## src/rtl/piso_serializer.sv

```systemverilog
// Parallel-in / serial-out framer: one word in, WIDTH bits out, one per clock.
// Optional even-parity trailer bit is compiled in with PISO_PARITY_EN.
module piso_serializer #(
    parameter int WIDTH     = 4,
    parameter int LSB_FIRST = 1
) (
    input  logic             clk,
    input  logic             reset,
    input  logic [WIDTH-1:0] data_in,
    input  logic             load_valid,
    output logic             load_ready,
    output logic             serial_out,
    output logic             serial_valid,
    output logic             busy,
    output logic             done
);

    // state  | meaning
    // IDLE   | waiting for a word; load_ready high
    // SHIFT  | presenting data bits, cnt = index of the bit on serial_out
    // PARITY | presenting the even-parity bit (PISO_PARITY_EN builds only)

    localparam int CW = $clog2(WIDTH);
    localparam logic [CW-1:0] LAST = CW'(WIDTH - 1);

`ifdef PISO_PARITY_EN
    typedef enum logic [1:0] {IDLE, SHIFT, PARITY} state_t;
`else
    typedef enum logic {IDLE, SHIFT} state_t;
`endif

    state_t           state;
    logic [CW-1:0]    cnt;
    logic [WIDTH-1:0] shreg;
    logic [WIDTH-1:0] shreg_next;
    logic             next_bit;
    logic             first_bit;
`ifdef PISO_PARITY_EN
    logic             parity;
`endif

    // shreg always holds the word aligned so its outgoing end is the bit on serial_out
    always_comb begin
        shreg_next = shreg;
        next_bit   = 1'b0;
        first_bit  = 1'b0;
        if (LSB_FIRST != 0) begin
            shreg_next = shreg >> 1;
            next_bit   = shreg[1];
            first_bit  = data_in[0];
        end else begin
            shreg_next = shreg << 1;
            next_bit   = shreg[WIDTH-2];
            first_bit  = data_in[WIDTH-1];
        end
    end

    always_ff @(posedge clk) begin
        if (reset) begin
            state        <= IDLE;
            cnt          <= '0;
            shreg        <= '0;
            serial_out   <= 1'b0;
            serial_valid <= 1'b0;
            done         <= 1'b0;
`ifdef PISO_PARITY_EN
            parity       <= 1'b0;
`endif
        end else begin
            done <= 1'b0;
            case (state)
                IDLE: begin
                    serial_out   <= 1'b0;
                    serial_valid <= 1'b0;
                    if (load_valid) begin
                        shreg        <= data_in;
                        cnt          <= '0;
                        serial_out   <= first_bit;
                        serial_valid <= 1'b1;
                        state        <= SHIFT;
`ifdef PISO_PARITY_EN
                        parity       <= ^data_in;
`endif
                    end
                end
                SHIFT: begin
                    if (cnt == LAST) begin
`ifdef PISO_PARITY_EN
                        state        <= PARITY;
                        serial_out   <= parity;
                        serial_valid <= 1'b1;
`else
                        state        <= IDLE;
                        done         <= 1'b1;
                        serial_out   <= 1'b0;
                        serial_valid <= 1'b0;
`endif
                    end else begin
                        cnt          <= cnt + CW'(1);
                        shreg        <= shreg_next;
                        serial_out   <= next_bit;
                        serial_valid <= 1'b1;
                    end
                end
`ifdef PISO_PARITY_EN
                PARITY: begin
                    state        <= IDLE;
                    done         <= 1'b1;
                    serial_out   <= 1'b0;
                    serial_valid <= 1'b0;
                end
`endif
                default: begin
                    state        <= IDLE;
                    serial_out   <= 1'b0;
                    serial_valid <= 1'b0;
                end
            endcase
        end
    end

    assign load_ready = (state == IDLE);
    assign busy       = ~load_ready;

endmodule

```

## config.mk

```make
export PLATFORM = ihp-sg13g2
export DESIGN_NAME = piso_serializer
export DESIGN_NICKNAME = d
export VERILOG_FILES = /design/src/rtl/piso_serializer.sv
export SDC_FILE = /design/constraint.sdc
export NUM_CORES = 1
export LEC_CHECK = 0
export BUFFER_PORTS_ARGS = -buffer_cell sg13g2_buf_2
export CAP_MARGIN = 20
export CORE_AREA = 20 20 83 86
export DETAILED_ROUTE_END_ITERATION = 10
export DIE_AREA = 0 0 103 106
export PLACE_DENSITY = 0.35
export SLEW_MARGIN = 10
export SYNTH_ARGS = -nofsm -noshare
export SYNTH_HDL_FRONTEND = slang
export SYNTH_SLANG_ARGS = --single-unit
export TNS_END_PERCENT = 50
```

## constraint.sdc

```tcl
create_clock -name clk -period 1 [get_ports clk]
set_clock_uncertainty 0.1 [all_clocks]
set_input_delay 0.15 -clock clk [delete_from_list [all_inputs] [get_ports clk]]
set_output_delay 0.15 -clock clk [all_outputs]
set_load 0.01 [all_outputs]
```

# After elaboration in Yosys (flattened, before gate mapping)
# Cells that the tools add are included.
word_totals:
  ff_bits: 9
  latchBits: 0
  romBits: 0
  ram_bits: 0
  inputBits: 7
  elab_cells: 25
  output_inout_bits: 5
  n_memories: 0
classes:
  order_cmp: 0
  n_eq_ne: 3
  div_mod_pow: 0
  mul: 0
  n_shift: 0
  reduce_logical: 2
  bitwise: 1
  n_addsub: 1
  mux: 13
ops:
  columns: ["operator", "n"]
  rows:
  - ["4-bit two-way mux", 2]
  - ["4-bit case mux with 2 select lines", 1]
  - ["1-bit two-way mux", 5]
  - ["2-bit two-way mux", 2]
  - ["2-bit inequality test, second input constant", 2]
  - ["1-bit case mux with 2 select lines", 2]
  - ["2-bit case mux with 2 select lines", 1]
  - ["2-bit by 1-bit adder with 2-bit output, second input constant", 1]
  - ["2-bit equality test, second input constant", 1]
  - ["2-bit AND reduction", 1]
  - ["2-bit OR reduction", 1]
  - ["1-bit inverter", 1]

# Depth between registers and ports, before layout
# Gate-level depths: netlist (run 1).
depth:
  ltp_word: 3
  depth_mapped: 4
  mapped_depth_nobuf: 3

# Least setup slack after synthesis (run 1)
# Ideal clock, no wire load.
synth_timing:
  path_kind: "reg2reg"
  startpoint: "register state"
  endpoint: "register shreg[3]"
  setup_ps: 123
  period_less_slack_ps: 755
  path_slack_ps: 245
  path_stages_with_launch: 4
  t_required_ps: 777
  path_buffers: 1
  t_arrival_ps: 532
  path_cell_list: "dfrbpq_1 buf_8 nand4_1 a21oi_1"
synth_between:
  elab_chain_cells: 3
  word_cells_on_any_way: 5
  classes_between: "eq/ne (2); mux (1); bitwise (1); reduce/logical (1)"
synth_lines:
  columns: ["element", "line_no", "text"]
  rows:
  - ["start, declared", "32", "state_t state;"]
  - ["start signal, assigned", "60", "state <= IDLE;"]
  - ["start signal, assigned", "80", "state <= SHIFT;"]
  - ["start signal, assigned", "93", "state <= IDLE;"]
  - ["1-bit inverter (no source line)", null, null]
  - ["2-bit inequality test (no source line)", null, null]
  - ["2-bit AND reduction (no source line)", null, null]
  - ["end signal, assigned", "76", "shreg <= data_in;"]
  - ["end signal, assigned", "100", "shreg <= shreg_next;"]
  - ["end, declared", "34", "logic [WIDTH-1:0] shreg;"]
# Several ways; a longest one is shown, not always the timed one.
# A chain may end at the register's enable or synchronous reset.

# Final worst setup path (run 1)
layout_timing:
  startpoint: "register state"
  endpoint: "output port load_ready"
layout_between:
  elab_chain_cells: 1
layout_lines:
  columns: ["element", "line_no", "text"]
  rows:
  - ["1-bit inverter (no source line)", null, null]
  - ["end, declared", "11", "output logic load_ready,"]
# No other way between the ends.

==> metrics, run 1 <==
Area Growth Syn to Fin 22.14%; clk buf depth 2; first-pass GRT wire length approximately 2000 µm; vias 320; clock root cell buf_2; worst hold endpoint serial_out; First DRT Iteration DRCs 35; total grt overflow 0; Metal3 Track Usage GR 0.02995; Max Cap Viol 0; Min Clock Period, post-route about 0.9 ns; CTS Hold Bufs 0; GR Layer Usage Metal2 0.04690; Resize count post-CTS 0; Synth Cell Area approximately 730 µm²; vias in the first global route roughly 340; Clock Pin Slew Worst Setup and Hold Paths ~0.050 ns; Buf/Inv on CP 3; Metal4 Resource Use GR 0; pin count of the biggest net entering global routing 9; busiest grt layer Metal2; # clock sinks 8; Ys Warns 1; outcome finished, final reports clean; largest area contributor in the netlist dfrbpq_1; Cell Area, Placed about 860 µm²; mux share of post-synthesis cell area 0.04976; FF+latch count, synth 8; CP max stage delay 0.24 ns; fillers ~270; drt pass-1 iters 2; Hold Path Cell Cnt 3; Slew @ Worst Pin 0.1392 ns; final core utilization 0.2361; maximum clock rate ~1100 MHz; Post-CTS Setup Inserts 0; Post-synth top cells dfrbpq_1, a21oi_1, o21ai_1; XOR/XNOR share of the synthesized area 0; CP Launch Type flop; CTS buffer count 3; setup TNS 0 ns; Compound-Gate Fraction of Synth Area 0.1765; IO buf count 11; Core Region approximately 3800 µm²; simple logic cell fraction of the synthesized area 0.1692; Critical R2R Launch state; die height 106 µm; H-tree depth 1; share of cells above drive strength 1 0.2540; Tapcell Cnt 0; Distinct cells, synth 17; Setup violations, final 0; post-route clock period utilization 0.8946; top cell type's share of synthesized area 0.5374; Final Instance Area roughly 890 µm²; Pleak between 150 and 200 nW; Crit-path slowest cell dfrbpq_1; mean routed wirelength per cell ~20 µm; worst min-delay path category primary input to flop; unrepaired setup endpoints after global routing no; gr usage total 0.01859; hold violation count in the final report 0; Vias/cell between 5 and 6; Post-DRT Antenna Nets 0; Pwr Density ~740 nW/µm²; initial core utilization 0.1933; post-DP HPWL slightly above 1000 µm; Final #Nets between 70 and 80; Ant. Diodes 0; DRC violations left 0; gpl congestion approximately 0.47; Die Area 10,920 µm²; CTS tree done; VDD IR max between 1.5 and 2 mV; largest family of logic cells by synthesized area compound AO/OA/AOI/OAI gates; crit-path cells buf_1 > inv_1 > buf_2; Avg Cell Area, Syn about 17 µm²; leading register cell type out of synthesis dfrbpq_1; crit path max fanout 6; cell family with most CP delay buffers and inverters; Ports 12; Worst EP arrival approximately 0.64 ns; Worst R2R Path Depth 4; Worst R2R Setup Slack about 0.16 ns; reg2reg end shreg[3]; max-fanout violation count 0; die width 103 µm; dominant cell by count in the synthesized netlist dfrbpq_1; worst path required time around 0.75 ns; Clk Latency, worst-skew pair between 0.15 and 0.2 ns; Pwr Total ~0.66 mW; post-synthesis sequential area ratio 0.5374; critical hold path startpoint data_in[0]; Total Wirelength roughly 1300 µm; Gate Count Post-Synth between 40 and 50; final max-slew violation count 0; synth top area cells dfrbpq_1, a21oi_1, mux2_1; Slew HR 0.9445; initial antenna violation count 0; Crit. End Element primary output; Row Count 16; class of the most critical setup path flop to primary output
metrics by stage:
stage	hold slack (ns)	setup slack [ns]	cells
after floorplan	0.1027	0.2449	49
after global placement	0.2232	0.1727	60
after detailed placement	0.2158	0.1746	60
after CTS	0.05355	0.08980	63
after global routing	0.05140	0.04546	63
final	0.05610	0.1054	63
report_power, final:
part	switching [mW]	internal, mW	total (mW)
Sequential	0.0107	0.450	0.461
Combinational	0.0285	0.0294	0.0579
Clock	0.0768	0.0595	0.136
Total	0.116	0.539	0.655
worst register-to-register path, stage by stage, from the launching register on:
cell and delay (ns):
dfrbpq_1 0.24, buf_1 0.16, nor2b_2 0.06, a22oi_1 0.09, a21oi_1 0.08
per-layer routing:
| layer | vias to the layer above | wire length [µm] |
|---|---|---|
| Metal5 | - | 0 |
| Metal4 | 0 | 0 |
| Metal3 | 0 | 604 |
| Metal2 | 135 | 662 |
| Metal1 | 185 | - |
registers in the layout, summed over array words and instances, names as in the netlist:
name	count
serial_out	1
shreg	3
state	1
done	1
cnt	2
cell usage in the layout, fill, tap and decap left out:
master	Yosys	routed
a21o_1	2	2
tiehi	1	8
mux2_1	2	2
a22oi_1	2	2
dfrbpq_1	8	8
nand3_1	2	2
nand2_1	3	3
nor2_1	3	3
inv_1	2	2
nand2b_1	3	3
o21ai_1	4	4
buf_1	1	2
buf_2	0	14
nand4_1	1	1
nor2_2	1	1
a21oi_1	5	5
nor2b_2	1	1
layout make-up:
cell class / count / area, µm² / area share
clock buffers: 3 / 27.22 / 0.03055
inverters: 2 / 10.89 / 0.01222
multi-input cells: 29 / 288.5 / 0.3238
flip-flops and latches: 8 / 391.9 / 0.4399
tie cells: 8 / 58.06 / 0.06517
repair buffers: 13 / 114.3 / 0.1283
cell families (layout without fill, tap and decap cells):
kind of cell	after synthesis	after routing
compound gates	13	13
buf+inv	4	18
flops	8	8
mux	2	2
other cells	1	8
simple gates	14	14
worst max path at each step:
stage	start	endpoint	cells after the start
6_report	state	load_ready	3
4_1_cts	state	load_ready	3
3_5_place_dp	state	shreg[3]	4
2_1_floorplan	state	shreg[3]	3
3_3_place_gp	state	shreg[3]	4
5_1_grt	state	load_ready	3
(Power assumes the default switching activity.)
==> run 2, diff against run 1 <==
--- a/config.mk
+++ b/config.mk
@@ -11,6 +11,7 @@
 export DETAILED_ROUTE_END_ITERATION = 10
 export DIE_AREA = 0 0 103 106
 export PLACE_DENSITY = 0.35
+export REMOVE_ABC_BUFFERS = 1
 export SLEW_MARGIN = 10
 export SYNTH_ARGS = -nofsm -noshare
 export SYNTH_HDL_FRONTEND = slang
==> metrics, run 2 (same netlist as run 1, synthesis figures left out) <==
crit path max fanout 8; post-route clock period utilization 0.8223; setup TNS 0 ns; most frequent cells in the layout buf_2, dfrbpq_1, tiehi; Final #Nets a little over 70; pin count of the biggest net entering global routing 9; Vias/cell roughly 5; initial core utilization 0.1933; Resize count post-CTS 0; Largest regs shreg x3, cnt x2; NetSw around 0.11 mW; Comb pwr share 0.093; total grt overflow 0; Post-CTS Setup Inserts 0; die width 103 µm; Slew @ Worst Pin 0.1489 ns; Setup violations, final 0; mean routed wirelength per cell approximately 22 µm; clock power share 0.200; Core Region roughly 3800 µm²; First DRT Iteration DRCs 19; vias between 300 and 400; Pleak about 180 nW; Min Clock Period, post-route just over 0.8 ns; Largest Register shreg; commonest non-fill, non-tap cell in the layout buf_2; IO buf count 11; CTS buffer count 3; share of cells above drive strength 1 0.2742; drt pass-1 iters 2; clock root cell buf_2; Post-DRT Antenna Nets 0; outcome finished, final reports clean; final max-slew violation count 0; worst path required time slightly above 0.9 ns; clk buf depth 2; hold violation count in the final report 0; Worst EP arrival roughly 0.75 ns; DRT Metal2 WL just under 800 µm; fillers between 200 and 300; Ports 12; gpl congestion between 0.4 and 0.5; routed wl Metal3 550 µm; Clock Pin Slew Worst Setup and Hold Paths about 0.05 ns; Net Sw Frac 0.1701; initial antenna violation count 0; Int Power approximately 0.54 mW; class of the most critical setup path flop to flop; post-DP HPWL around 1100 µm; Ant. Diodes 0; Total Wirelength 1335 µm; Pwr Total between 0.6 and 0.7 mW; gr usage total 0.01917; vias in the first global route 342; number of flip-flops in the largest register 3; Metal4 wire length around 8 µm; worst min-delay path category primary input to flop; CTS tree done; CP Launch Type flop; unrepaired setup endpoints after global routing no; CTS Hold Bufs 0; VDD IR max 2.381 mV; first-pass GRT wire length about 2100 µm; Max Cap Viol 0; Clk Latency, worst-skew pair 0.15 ns; DRC violations left 0; Row Count 16; Die Area around 11,000 µm²; maximum clock rate 1216 MHz; Hold Slack 0.06297 ns; die height approximately 110 µm; # clock sinks 8; H-tree depth 1; Area Growth Syn to Fin 23.38%; Tapcell Cnt 0; Pwr Density around 730 nW/µm²; max-fanout violation count 0; Slew HR 0.9406; Crit. End Element flop; Reg power frac 0.707
-- run 2: final cells by class --
type | instances | area, µm² | share of cell area
clock buffers | 3 | 27.22 | 0.03024
inverters | 2 | 10.89 | 0.01210
repair buffers | 12 | 123.4 | 0.1371
tie cells | 8 | 58.06 | 0.06452
multi-input cells | 29 | 288.5 | 0.3206
flip-flops and latches | 8 | 391.9 | 0.4355
-- run 2: power groups by stage --
stage	clock, mW	sequential [mW]	combinational, mW
floorplan	0	0.469	0.0289
global placement	0	0.469	0.0634
detailed placement	0	0.469	0.0621
CTS	0.138	0.462	0.0623
global route	0.156	0.463	0.0679
finish	0.131	0.462	0.0611
-- run 2: final timing paths --
check | end | cells after the start | startpoint | slack (ns)
max | shreg[3] | 3 | state | 0.18
min | serial_out | 2 | reset | 0.06
max reg2reg | shreg[3] | 3 | state | 0.18
min reg2reg | serial_out | 2 | shreg[1] | 0.23
-- run 2: layer usage --
layer | part of all wire | global-route usage | up-vias
Metal2 | 0.58 | 0.05425 | 128
Metal5 | 0 | 0 | -
Metal4 | 0.0060 | 0 | 0
Metal3 | 0.41 | 0.02666 | 2
Metal1 | - | - | 183
-- run 2: critical path, cell delays in order, from the launching register on --
cell and delay [ns]:
dfrbpq_1 0.27, buf_8 0.13, nand4_1 0.12, a21oi_1 0.09
-- run 2: metrics by stage --
stage | area (µm²) | utilization | setup slack (ns) | cells
4_1_cts | 899.9 | 0.2385 | 0.1709 | 62
5_1_grt | 899.9 | 0.2385 | 0.1059 | 62
3_5_place_dp | 872.7 | 0.2313 | 0.1912 | 59
6_report | 899.9 | 0.2385 | 0.1777 | 62
2_1_floorplan | 749.3 | - | 0.2000 | 47
3_3_place_gp | 872.7 | 0.2313 | 0.1981 | 59
==> run 3, diff against run 2 <==
==> constraint.sdc (replaced) <==
create_clock -name clk -period 0.8 [get_ports clk]
set_clock_uncertainty 0.1 [all_clocks]
set_input_delay 0.12 -clock clk [delete_from_list [all_inputs] [get_ports clk]]
set_output_delay 0.12 -clock clk [all_outputs]
set_load 0.01 [all_outputs]
==> metrics, run 3 (same netlist as run 1, synthesis figures left out) <==
outcome finished, final reports clean; dpl ws around 0.013 ns; Largest regs shreg x3, cnt x2; Slew HR 0.9649; clock root cell buf_2; fillers 280; pin count of the biggest net entering global routing 8; worst path required time approximately 0.58 ns; drt pass-1 iters 2; Inst Count DP 62; class of the most critical setup path flop to primary output; maximum clock rate around 1300 MHz; Area Growth Syn to Fin 28.11%; vias approximately 330; clk buf depth 2; routed wl Metal3 559 µm; final setup margin around 0.028 ns; die height 106 µm; Die Area between 10,000 and 15,000 µm²; die width between 100 and 150 µm; Vias/cell ~5; IO buf count 11; Metal4 wire length 0 µm; CTS Hold Bufs 0; first-pass GRT wire length about 2200 µm; Worst EP arrival between 0.5 and 0.6 ns; Setup violations, final 0; gr usage total 0.02052; Ant. Diodes 0; DRT Metal2 WL between 800 and 900 µm; Max Cap Viol 0; Min Clock Period, post-route just under 0.8 ns; DRC violations left 0; CP Launch Type flop; CTS buffer count 3; Crit. End Element primary output; Worst R2R Setup Slack roughly 0.060 ns; # clock sinks 8; Clock Pin Slew Worst Setup and Hold Paths around 0.05 ns; Post-DRT Antenna Nets 0; hold violation count in the final report 0; Pwr Density between 800 and 900 nW/µm²; post-DP HPWL approximately 1100 µm; First DRT Iteration DRCs 24; mean routed wirelength per cell ~21 µm; number of flip-flops in the largest register 3; share of cells above drive strength 1 0.3231; gpl congestion about 0.47; final max-slew violation count 0; vias in the first global route around 370; Final #Nets 74; setup TNS 0 ns; H-tree depth 1; commonest non-fill, non-tap cell in the layout buf_2; Clk Latency, worst-skew pair around 0.15 ns; Slew @ Worst Pin slightly below 0.09 ns; initial core utilization 0.1933; Row Count 16; total grt overflow 0; unrepaired setup endpoints after global routing yes; Ports 12; post-route clock period utilization 0.9652; Post-CTS Setup Inserts 0; VDD IR max around 9.4 mV; Largest Register shreg; Post-Layout Cell Count 65; initial antenna violation count 0; Total Wirelength 1370 µm; crit path max fanout 6; Tapcell Cnt 0; max-fanout violation count 0; Core Region approximately 3800 µm²; most frequent cells in the layout buf_2, tiehi, a21oi_1, dfrbpq_1, o21ai_1; worst min-delay path category primary input to flop; CTS tree done; Pleak 177.8 nW
==> run 3: routing by layer <==
metal   vias to the layer above  share of wire  GRT usage
Metal1                      190              -          -
Metal3                        0           0.41    0.03193
Metal2                      136           0.59    0.05333
Metal4                        0              0          0
Metal5                        -              0          0
==> run 3: critical path, stage by stage (launching register included) <==
cell and delay, ns:
dfrbpq_2 0.21, buf_4 0.11, buf_2 0.09
==> run 3: where the power goes <==
group          switching, mW  total (mW)  internal [mW]
clock                 0.0823       0.156         0.0740
combinational         0.0411      0.0867         0.0456
sequential            0.0113       0.578          0.567
==> run 3: timing repair <==
action | in CTS | in global routing
endpoints found under the setup margin | 3 | 8
pin swaps | 0 | 1
gates resized for setup | 2 | 3
==> run 3: area by class of cell <==
type                            count  area, µm²  share of cell area
Clock buffer                        3      27.22             0.02913
Inverter                            2      10.89             0.01165
Tie cell                            8      58.06             0.06214
Multi-Input combinational cell     29      288.5              0.3087
Timing Repair Buffer               15      152.4              0.1631
Sequential cell                     8      397.4              0.4252
==> run 3: final timing paths <==
kind	depth (start not counted)	start	end
hold / removal	2	reset	shreg[3]
setup / recovery	2	state	busy
hold reg to reg	2	shreg[3]	shreg[3]
setup reg to reg	4	state	shreg[3]
==> run 3: stage by stage <==
| step | total power [mW] | utilization | instance area [µm²] | hold WS, ns |
|---|---|---|---|---|
| 3_5_place_dp | 0.6677 | 0.2370 | 894.5 | 0.1998 |
| 3_3_place_gp | 0.6697 | 0.2370 | 894.5 | 0.2045 |
| 4_1_cts | 0.8292 | 0.2452 | 925.3 | 0.02955 |
| 6_report | 0.8212 | 0.2476 | 934.4 | 0.03269 |
| 2_1_floorplan | 0.6229 | - | 749.3 | 0.07272 |
| 5_1_grt | 0.8605 | 0.2476 | 934.4 | 0.04263 |
